File: src/rtl/segment_display_mux.sv
// Time-multiplexed common-anode 7-segment driver: scans one hex digit at a time,
// swaps in new values only at frame boundaries, with leading-zero blanking and per-digit blink.
module segment_display_mux #(
  parameter int DIGITS       = 4,
  parameter int PRESCALE     = 50000,
  parameter int BLINK_FRAMES = 64
) (
  input  logic                  clk,
  input  logic                  rst_n,
  input  logic                  load,
  input  logic [4*DIGITS-1:0]   value,
  input  logic                  blank_lz,
  input  logic [DIGITS-1:0]     blink_mask,
  output logic [DIGITS-1:0]     an,
  output logic [6:0]            seg,
  output logic                  frame_tick
);

  localparam int IDX_W = (DIGITS > 1) ? $clog2(DIGITS) : 1;
  localparam int PRE_W = (PRESCALE > 1) ? $clog2(PRESCALE) : 1;
  localparam int BLK_W = (BLINK_FRAMES > 1) ? $clog2(BLINK_FRAMES) : 1;
  localparam logic [IDX_W-1:0] LAST_IDX = IDX_W'(DIGITS - 1);
  localparam logic [PRE_W-1:0] LAST_PRE = PRE_W'(PRESCALE - 1);
  localparam logic [BLK_W-1:0] LAST_BLK = BLK_W'(BLINK_FRAMES - 1);

  logic [PRE_W-1:0]    prescale_q, prescale_d;
  logic [IDX_W-1:0]    idx_q, idx_d;
  logic [BLK_W-1:0]    blinkCnt_q, blinkCnt_d;
  logic                blinkPhase_q, blinkPhase_d;
  logic [4*DIGITS-1:0] shadow_q, shadow_d;
  logic [4*DIGITS-1:0] active_q, active_d;
  logic                pending_q, pending_d;
  logic [DIGITS-1:0]   an_q, an_d;
  logic [6:0]          seg_q, seg_d;
  logic                frameTick_q, frameTick_d;

  logic                step;
  logic                frameWrap;
  logic [DIGITS-1:0]   zeroFrom;
  logic                allZero;
  logic [3:0]          nibble;
  logic                lzHere;
  logic                blinkHere;

  function automatic logic [6:0] hexToSeg(input logic [3:0] nib);
    logic [6:0] s;
    case (nib)
      4'h0: s = 7'b1000000;
      4'h1: s = 7'b1111001;
      4'h2: s = 7'b0100100;
      4'h3: s = 7'b0110000;
      4'h4: s = 7'b0011001;
      4'h5: s = 7'b0010010;
      4'h6: s = 7'b0000010;
      4'h7: s = 7'b1111000;
      4'h8: s = 7'b0000000;
      4'h9: s = 7'b0010000;
      4'hA: s = 7'b0001000;
      4'hB: s = 7'b0000011;
      4'hC: s = 7'b1000110;
      4'hD: s = 7'b0100001;
      4'hE: s = 7'b0000110;
      default: s = 7'b0001110;
    endcase
    return s;
  endfunction

  always_comb begin
    step      = (prescale_q == LAST_PRE);
    frameWrap = step && (idx_q == LAST_IDX);

    prescale_d = step ? '0 : prescale_q + PRE_W'(1);
    idx_d      = idx_q;
    if (step) idx_d = (idx_q == LAST_IDX) ? '0 : idx_q + IDX_W'(1);

    blinkCnt_d   = blinkCnt_q;
    blinkPhase_d = blinkPhase_q;
    if (frameWrap) begin
      if (blinkCnt_q == LAST_BLK) begin
        blinkCnt_d   = '0;
        blinkPhase_d = ~blinkPhase_q;
      end else begin
        blinkCnt_d = blinkCnt_q + BLK_W'(1);
      end
    end

    // A load coinciding with the wrap bypasses the shadow so it shows next frame.
    shadow_d  = shadow_q;
    active_d  = active_q;
    pending_d = pending_q;
    if (load) begin
      shadow_d  = value;
      pending_d = 1'b1;
    end
    if (frameWrap) begin
      if (load) begin
        active_d  = value;
        pending_d = 1'b0;
      end else if (pending_q) begin
        active_d  = shadow_q;
        pending_d = 1'b0;
      end
    end
    frameTick_d = frameWrap;
  end

  // zeroFrom[i] is set when every nibble from digit i upward is zero.
  always_comb begin
    zeroFrom = '0;
    allZero  = 1'b1;
    for (int i = DIGITS - 1; i >= 0; i--) begin
      allZero     = allZero && (active_q[4*i +: 4] == 4'h0);
      zeroFrom[i] = allZero;
    end

    nibble    = 4'h0;
    lzHere    = 1'b0;
    blinkHere = 1'b0;
    an_d      = '1;
    for (int i = 0; i < DIGITS; i++) begin
      if (idx_q == IDX_W'(i)) begin
        nibble    = active_q[4*i +: 4];
        lzHere    = zeroFrom[i];
        blinkHere = blink_mask[i];
        an_d[i]   = 1'b0;
      end
    end

    seg_d = hexToSeg(nibble);
    if ((blank_lz && (idx_q != '0) && lzHere) || (blinkHere && blinkPhase_q))
      seg_d = 7'b1111111;
  end

  always_ff @(posedge clk) begin
    if (!rst_n) begin
      prescale_q   <= '0;
      idx_q        <= '0;
      blinkCnt_q   <= '0;
      blinkPhase_q <= 1'b0;
      shadow_q     <= '0;
      active_q     <= '0;
      pending_q    <= 1'b0;
      an_q         <= '1;
      seg_q        <= 7'b1111111;
      frameTick_q  <= 1'b0;
    end else begin
      prescale_q   <= prescale_d;
      idx_q        <= idx_d;
      blinkCnt_q   <= blinkCnt_d;
      blinkPhase_q <= blinkPhase_d;
      shadow_q     <= shadow_d;
      active_q     <= active_d;
      pending_q    <= pending_d;
      an_q         <= an_d;
      seg_q        <= seg_d;
      frameTick_q  <= frameTick_d;
    end
  end

  assign an         = an_q;
  assign seg        = seg_q;
  assign frame_tick = frameTick_q;

endmodule

File: config.mk
export PLATFORM = asap7
export DESIGN_NAME = segment_display_mux
export DESIGN_NICKNAME = d
export VERILOG_FILES = /design/src/rtl/segment_display_mux.sv
export SDC_FILE = /design/constraint.sdc
export NUM_CORES = 1
export LEC_CHECK = 0
export ABC_CLOCK_PERIOD_IN_PS = 240
export BUFFER_PORTS_ARGS = -buffer_cell BUFx2_ASAP7_75t_R
export CAP_MARGIN = 20
export CORE_ASPECT_RATIO = 0.8
export CORE_UTILIZATION = 45
export CORNER = BC
export CTS_CLUSTER_DIAMETER = 30
export DETAILED_ROUTE_END_ITERATION = 8
export HOLD_SLACK_MARGIN = 5.0
export PLACE_DENSITY = 0.68
export SYNTH_ARGS = -nofsm -noshare
export SYNTH_HDL_FRONTEND = slang
export SYNTH_SLANG_ARGS = --single-unit
export TNS_END_PERCENT = 5
File: constraint.sdc
# times in ps, capacitances in fF
create_clock -name clk -period 240 [get_ports clk]
set_input_delay 36 -clock clk [delete_from_list [all_inputs] [get_ports clk]]
set_output_delay 36 -clock clk [all_outputs]
set_load 5 [all_outputs]
==> results of run 1 <==
path summary, 6_finish.rpt:
check	start	endpoint	slack, ps	cells past startpoint
worst min register to register	pending_q	pending_q	47	2
worst max register to register	prescale_q[1]	prescale_q[14]	20	6
worst max-delay path	prescale_q[1]	prescale_q[14]	20	6
worst min-delay path	rst_n	an[3]	12	2
metal layers:
layer  global-route usage [%]  part of all wire (%)  vias up
M1                          -                     -     1334
M2                       16.7                    48     1690
M3                       11.3                    42      115
M4                       2.87                   8.4       19
M5                       2.03                   2.0        0
M6                          0                     0        0
M7                          0                     0        -
synth_stat cells (2+ instances only):
| library cell | number |
|---|---|
| OR4x1 | 5 |
| OR4x2 | 2 |
| OR3x1 | 12 |
| OR2x2 | 7 |
| OA211x2 | 26 |
| AND3x1 | 22 |
| AO211x2 | 8 |
| NOR2x1 | 4 |
| OA21x2 | 18 |
| OR5x1 | 7 |
| AO21x1 | 4 |
| NAND2x1 | 52 |
| DFFHQNx1 | 70 |
| BUFx2 | 16 |
| XNOR2x2 | 2 |
| AND4x1 | 3 |
| INVx1 | 29 |
| BUFx3 | 2 |
| AO221x1 | 7 |
| AOI211x1 | 7 |
| OR3x4 | 2 |
| AND2x2 | 34 |
| OAI21x1 | 8 |
| XOR2x2 | 3 |
final cells by class:
class / instances / area, um^2
Tap cell: 68 / 1.98
Clock buffer: 15 / 1.97
Fill cell: 510 / 51.4
Sequential cell: 70 / 20.4
Timing Repair Buffer: 47 / 3.66
Inverter: 29 / 1.27
Multi-Input combinational cell: 241 / 25.9
Clock inverter: 1 / 0.0729
worst register-to-register path, delay by kind of cell (launching register included):
family        cells  stage delay, ps
buf+inv           1              19
simple gates      5             145
flops             1              49
through the flow:
| stage | utilization [%] | power (uW) | instances |
|---|---|---|---|
| 6_report | 51.8 | 880 | 471 |
| 5_1_grt | 51.8 | 900 | 471 |
| 3_3_place_gp | 49.9 | 533 | 455 |
| 4_1_cts | 51.8 | 885 | 471 |
| 2_1_floorplan | - | 519 | 359 |
| 3_5_place_dp | 49.9 | 534 | 455 |
sequential cells by signal (all words and copies together), names as in the netlist:
| signal | cells |
|---|---|
| active_q | 16 |
| prescale_q | 16 |
| shadow_q | 16 |
| seg | 7 |
| blinkCnt_q | 6 |
| an | 4 |
| idx_q | 2 |
| blinkPhase_q | 1 |
| frame_tick | 1 |
| pending_q | 1 |
logic make-up after synthesis:
family                     Yosys count  synth area share (%)
and+or+nand+nor                    155                  29.1
xor gates and xnor gates             5                  1.64
adders and majority gates            1                 0.268
AOI/OAI and AO/OA                   80                  21.8
buffers and inverters               48                  5.62
DFF                                 70                  41.6
power groups by stage:
stage	registers (uW)	clock network, uW	logic [uW]
CTS	454	366	64.9
finish	454	361	64.7
detailed placement	469	0	64.5
global route	454	378	68.0
floorplan	469	0	50.4
global placement	469	0	64.4
==> run summary, run 1 <==
setup violators final - 0
outcome - finished, final reports clean
Via density - 6.70
Die Footprint - 155 um^2
Post-CTS Setup Bufs - 0
Final nets - 422
ys async rst share - 0%
startpoint types - register
wire length on M2 - 375 um
Sw Ratio - 21.8%
Post-Syn Nets - 383
post-synthesis sequential area ratio - 41.6%
clock buffer depth - 2
Clk Latency, worst-skew pair - 46 ps
drt wl/cell - 1.68 um
H-tree levels - 3
pre-CTS setup slack - 17.6 ps
1st-pass router iterations - 4
CP peak stage delay - 49 ps
synthesized area per cell - 0.137 um^2
Reg power frac - 51.6%
MaxCap Viol Count - 0
setup ws final - 20.2 ps
initial core utilization - 46.0%
Clock transition at path regs - 17 ps
clock power share - 41.0%
Worst Hold Class - primary input to register
WS Path Type - register to register
Slew HR - 71.0%
Final min period - 220 ps
synth-to-layout area growth - 12.6%
synthesized area - 49.0 um^2
Resized cells post-CTS - 0
Post-Syn Instances - 359
cell area after layout - 55.2 um^2
initial drt markers - 71
WL M3 - 330 um
final WL - 789 um
combinational share of power - 7.4%
CTS Sinks - 70
total congestion overflow - 0
width of the die - 13.7 um
Final Skew - 2.73 ps
Routed Antenna Nets - 0
Rows - 34
RSZ-0062 raised after global routing - no
Synth top area share - 41.6%
io pins - 36
CP max FO - 5
P_leak - 0.0357 uW
#FFs+latches synth - 70
worst path arrival time - 259 ps
gpl congestion - 0.517
routed via count - 3,158
CORE AREA - 107 um^2
WP buf/inv - 1
worst hold slack - 12.1 ps
Hold Violations, Final - 0
Worst Setup End Kind - register
pin slew with the least headroom to its limit - 92.9 ps
dominant synthesized flop cell - DFFHQNx1
Worst path slowest cell - DFFHQNx1
fin crit share - 91.6%
FMAX - 4550 MHz
Clock Tree Root - BUFx4
worst vdd ir - 0.00387 V
PortBufs - 35
top post-synthesis cells by area - DFFHQNx1 42%, NAND2x1 9.3%, OA211x2 6.2%, AND2x2 6.1%, AND3x1 3.9%
layout cell share with drive strength beyond 1 - 42.4%
CTS tree - built
total internal power - 687 uW
Final HPWL DP - 559 um
first-pass GRT wire length - 1310 um
M4 WL - 66 um
hold_buf cts - 0
Slew Limit Fails - 0
vias in the first global route - 2,937
Yosys Warn Count - 1
overall routing resource usage - 6.66%
sequence of cells on the critical path - OR5x1, OR5x2, BUFx3, OR4x2, NAND2x1, AND3x1
critical path required time - 279 ps
cell family with most CP delay - simple AND/OR/NAND/NOR gates
setup_tns - 0 ps
most frequent cells in the layout - 70 x DFFHQNx1, 52 x NAND2x1, 37 x BUFx2
commonest non-fill, non-tap cell in the layout - DFFHQNx1
CTS Buf Count - 9
cell taking the most area after synthesis - DFFHQNx1
Yosys cell types - 33
# DRC - 0
Area after DPL - 53.2 um^2
Pwr Density - 15,900 nW/um^2
Ant. Diodes - 0
largest net degree at the start of global routing - 38
Die H - 11.3 um
switching pwr - 192 uW
Power figures use the tool's default switching activity.
==> inputs of run 2 (changes only) <==
--- a/config.mk
+++ b/config.mk
@@ -11,6 +11,7 @@
 export CORE_ASPECT_RATIO = 0.8
 export CORE_UTILIZATION = 45
 export CORNER = BC
+export CTS_BUF_LIST = BUFx2_ASAP7_75t_R BUFx4_ASAP7_75t_R BUFx8_ASAP7_75t_R
 export CTS_CLUSTER_DIAMETER = 30
 export DETAILED_ROUTE_END_ITERATION = 8
 export HOLD_SLACK_MARGIN = 5.0
==> run 2 against run 1 <==
Worst hold slack better by 0.12 ps. Cell area down 0.74%. Die area unchanged. Register-to-register slack about the same. Flip-flop and latch count unchanged. Sequential power about the same. Critical path depth unchanged. Combinational power about the same. Via count up 0.16%.
==> run summary, run 2 (same netlist as run 1, synthesis figures left out) <==
Clk Latency, worst-skew pair - 46 ps
Via density - 6.72
FF/Latch Area - 20.4 um^2
Pwr Density - 14,900 nW/um^2
layout cell share with drive strength beyond 1 - 42.4%
RSZ-0062 raised after global routing - no
Post-CTS Setup Bufs - 0
Rows - 34
P_leak - 0.0352 uW
pin slew with the least headroom to its limit - 91.0 ps
Worst Hold Class - primary input to register
Clock Tree Root - BUFx4
CTS Sinks - 70
worst vdd ir - 0.00368 V
setup_tns - 0 ps
CORE AREA - 107 um^2
CTS tree - built
clock buffer depth - 2
Routed Antenna Nets - 0
final WL - 789 um
fin crit share - 91.7%
multi-input logic area - 25.9 um^2
gpl congestion - 0.517
Hold Violations, Final - 0
drt wl/cell - 1.68 um
H-tree levels - 3
Worst Setup End Kind - register
Final HPWL DP - 559 um
Final nets - 422
PortBufs - 35
Resized cells post-CTS - 0
first-pass GRT wire length - 1310 um
io pins - 36
setup violators final - 0
WS Path Type - register to register
initial core utilization - 46.0%
initial drt markers - 69
worst path arrival time - 259 ps
fillers - 515
FMAX - 4540 MHz
1st-pass router iterations - 4
dpl cells - 455
largest net degree at the start of global routing - 38
commonest non-fill, non-tap cell in the layout - DFFHQNx1
# DRC - 0
Slew Limit Fails - 0
Die H - 11.3 um
width of the die - 13.7 um
CP max FO - 5
Clock transition at path regs - 17 ps
MaxCap Viol Count - 0
vias in the first global route - 2,933
routed via count - 3,163
fin cells - 471
outcome - finished, final reports clean
startpoint types - register
critical path required time - 279 ps
Die Footprint - 155 um^2
CTS Buf Count - 9
most frequent cells in the layout - 70 x DFFHQNx1, 52 x NAND2x1, 37 x BUFx2
Final Skew - 2.72 ps
total congestion overflow - 0
Ant. Diodes - 0
hold_buf cts - 0
top flop regs - active_q x16, prescale_q x16, shadow_q x16
overall routing resource usage - 6.65%
synth-to-layout area growth - 11.8%
Slew HR - 71.6%
Final min period - 220 ps
run 2: report_power, final:
part           internal (uW)  total, uW  switching, uW
combinational           34.4       64.7           30.3
clock                    143        298            155
sequential               448        454           5.92
total                    625        817            191
run 2: final timing paths:
path,from,end,slack (ps),cells after the start
max,prescale_q[1],prescale_q[14],20,6
min,rst_n,an[3],12,2
max reg2reg,prescale_q[1],prescale_q[14],20,6
min reg2reg,pending_q,pending_q,47,2
run 2: through the flow:
stage | total power (uW) | utilization, % | area, um^2 | worst slack [ps] | hold WS, ps
2_1_floorplan | 519 | - | 49.0 | 8.66 | 41.8
3_3_place_gp | 533 | 49.9 | 53.2 | 20.2 | 45.9
3_5_place_dp | 534 | 49.9 | 53.2 | 17.6 | 46.1
4_1_cts | 822 | 51.4 | 54.8 | 20.9 | 9.90
5_1_grt | 837 | 51.4 | 54.8 | 15.4 | 9.97
6_report | 817 | 51.4 | 54.8 | 19.9 | 12.2
run 2: worst max-delay path: stages (launching register included):
cell and delay [ps]:
DFFHQNx1 49, OR5x1 39, OR5x2 44, BUFx3 18
OR4x2 34, NAND2x1 9, AND3x1 18
run 2: final cells by class:
| class | count | share of cell area, % |
|---|---|---|
| tap | 68 | 3.62 |
| timing repair buffer | 47 | 6.68 |
| multi-input combinational | 241 | 47.2 |
| sequential | 70 | 37.2 |
| clock inverter | 3 | 0.399 |
| clock buffer | 13 | 2.58 |
| inverter | 29 | 2.31 |
run 2: per-layer routing:
metal  wire length (um)  up-vias  share of wire [%]  global-route usage (%)
M4                   59       19                7.5                    2.87
M6                    0        0                  0                       0
M1                    -     1334                  -                       -
M7                    0        -                  0                       0
M5                   16        0                2.0                    1.94
M2                  379     1704                 48                    16.6
M3                  333      106                 42                    11.5
==> inputs of run 3 (changes only) <==
--- a/config.mk
+++ b/config.mk
@@ -5,8 +5,9 @@
 export SDC_FILE = /design/constraint.sdc
 export NUM_CORES = 1
 export LEC_CHECK = 0
+export ABC_AREA = 1
 export ABC_CLOCK_PERIOD_IN_PS = 240
-export BUFFER_PORTS_ARGS = -buffer_cell BUFx2_ASAP7_75t_R
+export BUFFER_PORTS_ARGS = -buffer_cell BUFx4_ASAP7_75t_R
 export CAP_MARGIN = 20
 export CORE_ASPECT_RATIO = 0.8
 export CORE_UTILIZATION = 45
@@ -15,7 +16,8 @@
 export CTS_CLUSTER_DIAMETER = 30
 export DETAILED_ROUTE_END_ITERATION = 8
 export HOLD_SLACK_MARGIN = 5.0
-export PLACE_DENSITY = 0.68
+export PLACE_DENSITY = 0.67
+export SLEW_MARGIN = 40
 export SYNTH_ARGS = -nofsm -noshare
 export SYNTH_HDL_FRONTEND = slang
 export SYNTH_SLANG_ARGS = --single-unit
==> run 3 against run 2 <==
Critical path depth rose by 4. Clock skew barely moved. Largest power group unchanged. Clock power rose by 11%. Non-clock buffer count fell by 3. Count of clock-buffer cells in the layout rose by 1. Flip-flop and latch count did not move. Highest routed layer unchanged. Wire length rose by 9.5%.
==> run summary, run 3 <==
outcome - finished, final reports clean
initial drt markers - 71
total congestion overflow - 0
final WL - 864 um
Via density - 6.03
MaxCap Viol Count - 0
largest family of logic cells by synthesized area - simple AND/OR/NAND/NOR gates
Routed Antenna Nets - 0
pin slew with the least headroom to its limit - 105 ps
Synth top area share - 35.5%
Rows - 37
Slew Limit Fails - 0
Final nets - 521
Post-CTS Setup Bufs - 0
1st-pass router iterations - 2
overall routing resource usage - 6.44%
Die H - 12.1 um
hold_buf cts - 0
setup violators final - 0
Pwr Density - 13,500 nW/um^2
post-synthesis xor/xnor area fraction - 2.51%
startpoint types - register
io pins - 36
Final HPWL DP - 663 um
dominant synthesized flop cell - DFFHQNx1
width of the die - 14.6 um
Adder-Cell Fraction of Synth Area - 0%
setup_tns - 0 ps
Slew HR - 67.1%
Compound-Gate Fraction of Synth Area - 18.4%
critical path required time - 278 ps
Clock transition at path regs - 17 ps
routed via count - 3,471
CTS Sinks - 70
initial core utilization - 45.7%
RSZ-0062 raised after global routing - no
Final min period - 221 ps
PortBufs - 35
synthesized area per cell - 0.125 um^2
Die Footprint - 177 um^2
clock buffer depth - 2
drt wl/cell - 1.50 um
Worst Setup End Kind - register
synth-to-layout area growth - 11.4%
worst vdd ir - 0.00430 V
FMAX - 4530 MHz
dpl cells - 560
#FFs+latches synth - 70
Clk Latency, worst-skew pair - 47 ps
Ant. Diodes - 0
Resized cells post-CTS - 0
CTS tree - built
cell taking the most area after synthesis - DFFHQNx1
top-count cell post-synth - INVx1
ys async rst share - 0%
Worst Hold Class - primary input to register
gpl congestion - 0.553
Clock Tree Root - BUFx4
fin cells - 576
worst path arrival time - 258 ps
fin crit share - 92.0%
CTS Buf Count - 9
P_leak - 0.0410 uW
most frequent cells after synthesis - 77 x INVx1, 70 x DFFHQNx1, 64 x NAND2x1
Yosys Warn Count - 1
CORE AREA - 126 um^2
# DRC - 0
Hold Violations, Final - 0
largest net degree at the start of global routing - 42
WS Path Type - register to register
post-synthesis sequential area ratio - 35.5%
vias in the first global route - 3,307
Final Util - 50.9%
CP max FO - 11
Final Skew - 2.75 ps
top flop regs - active_q x16, prescale_q x16, shadow_q x16
Post-Syn Nets - 484
first-pass GRT wire length - 1490 um
H-tree levels - 3
Post-Syn Instances - 460
commonest non-fill, non-tap cell in the layout - INVx1
top post-synthesis cells by area - DFFHQNx1 36%, NAND2x1 9.7%, NAND3x1 7.5%, AOI21x1 7.5%, NOR2x1 6.8%
layout cell share with drive strength beyond 1 - 23.3%
synthesized area - 57.5 um^2
most frequent cells in the layout - 77 x INVx1, 70 x DFFHQNx1, 64 x NAND2x1
simple-gate portion of the synthesized area - 33.3%
Yosys cell types - 30
==> run 3: logic make-up after synthesis <==
group | after synthesis
AO/OA/AOI/OAI | 95
AND/OR/NAND/NOR | 183
XOR/XNOR | 9
flip-flops | 70
buffers and inverters | 103
==> run 3: stage by stage <==
stage | power (uW) | cell area, um^2 | worst slack, ps | hold WS [ps]
finish | 864 | 64.0 | 19.3 | 10.6
global route | 887 | 64.0 | 12.2 | 9.02
CTS | 871 | 64.0 | 21.4 | 8.53
detailed placement | 551 | 62.2 | 20.6 | 40.2
global placement | 550 | 62.2 | 24.4 | 40.3
floorplan | 528 | 57.5 | 44.7 | 38.8
==> run 3: cell type report <==
class                           instances  area [um^2]
Fill cell                             643         61.7
Clock inverter                          2        0.160
Multi-Input combinational cell        287         31.1
Sequential cell                        70         20.4
Timing Repair Buffer                   44         4.53
Inverter                               85         3.95
Tap cell                               74         2.16
Clock buffer                           14         1.69
==> run 3: metal layers <==
metal / share of wire (%) / routed length, um / global-route usage (%)
M2: 47 / 405 / 16.3
M3: 42 / 366 / 10.9
M4: 8.8 / 76 / 2.98
M5: 1.7 / 15 / 1.70
M6: 0 / 0 / 0
M7: 0 / 0 / 0
==> run 3: power breakdown <==
group	switching, uW	leakage, uW	internal [uW]
clock network	156	0.00145	174
registers	4.07	0.0112	446
logic	48.8	0.0283	35.3
total	209	0.0410	655
==> run 3: worst paths after layout <==
kind	cells after the start	slack (ps)	startpoint	end
max reg2reg	10	19	idx_q[1]	seg[0]
min reg2reg	1	40	prescale_q[11]	prescale_q[11]
min	2	11	rst_n	an[0]
max	10	19	idx_q[1]	seg[0]
==> run 3: worst max-delay path, cell delays in order (launching register included) <==
cell and delay [ps]:
DFFHQNx1 63, NOR2x2 36, NAND2x1 16, NAND2x1 11, NOR2x2 19, INVx4 13, NAND2x2 12, NAND2x1 10
INVx1 9, AOI21x1 8, NAND2x1 9
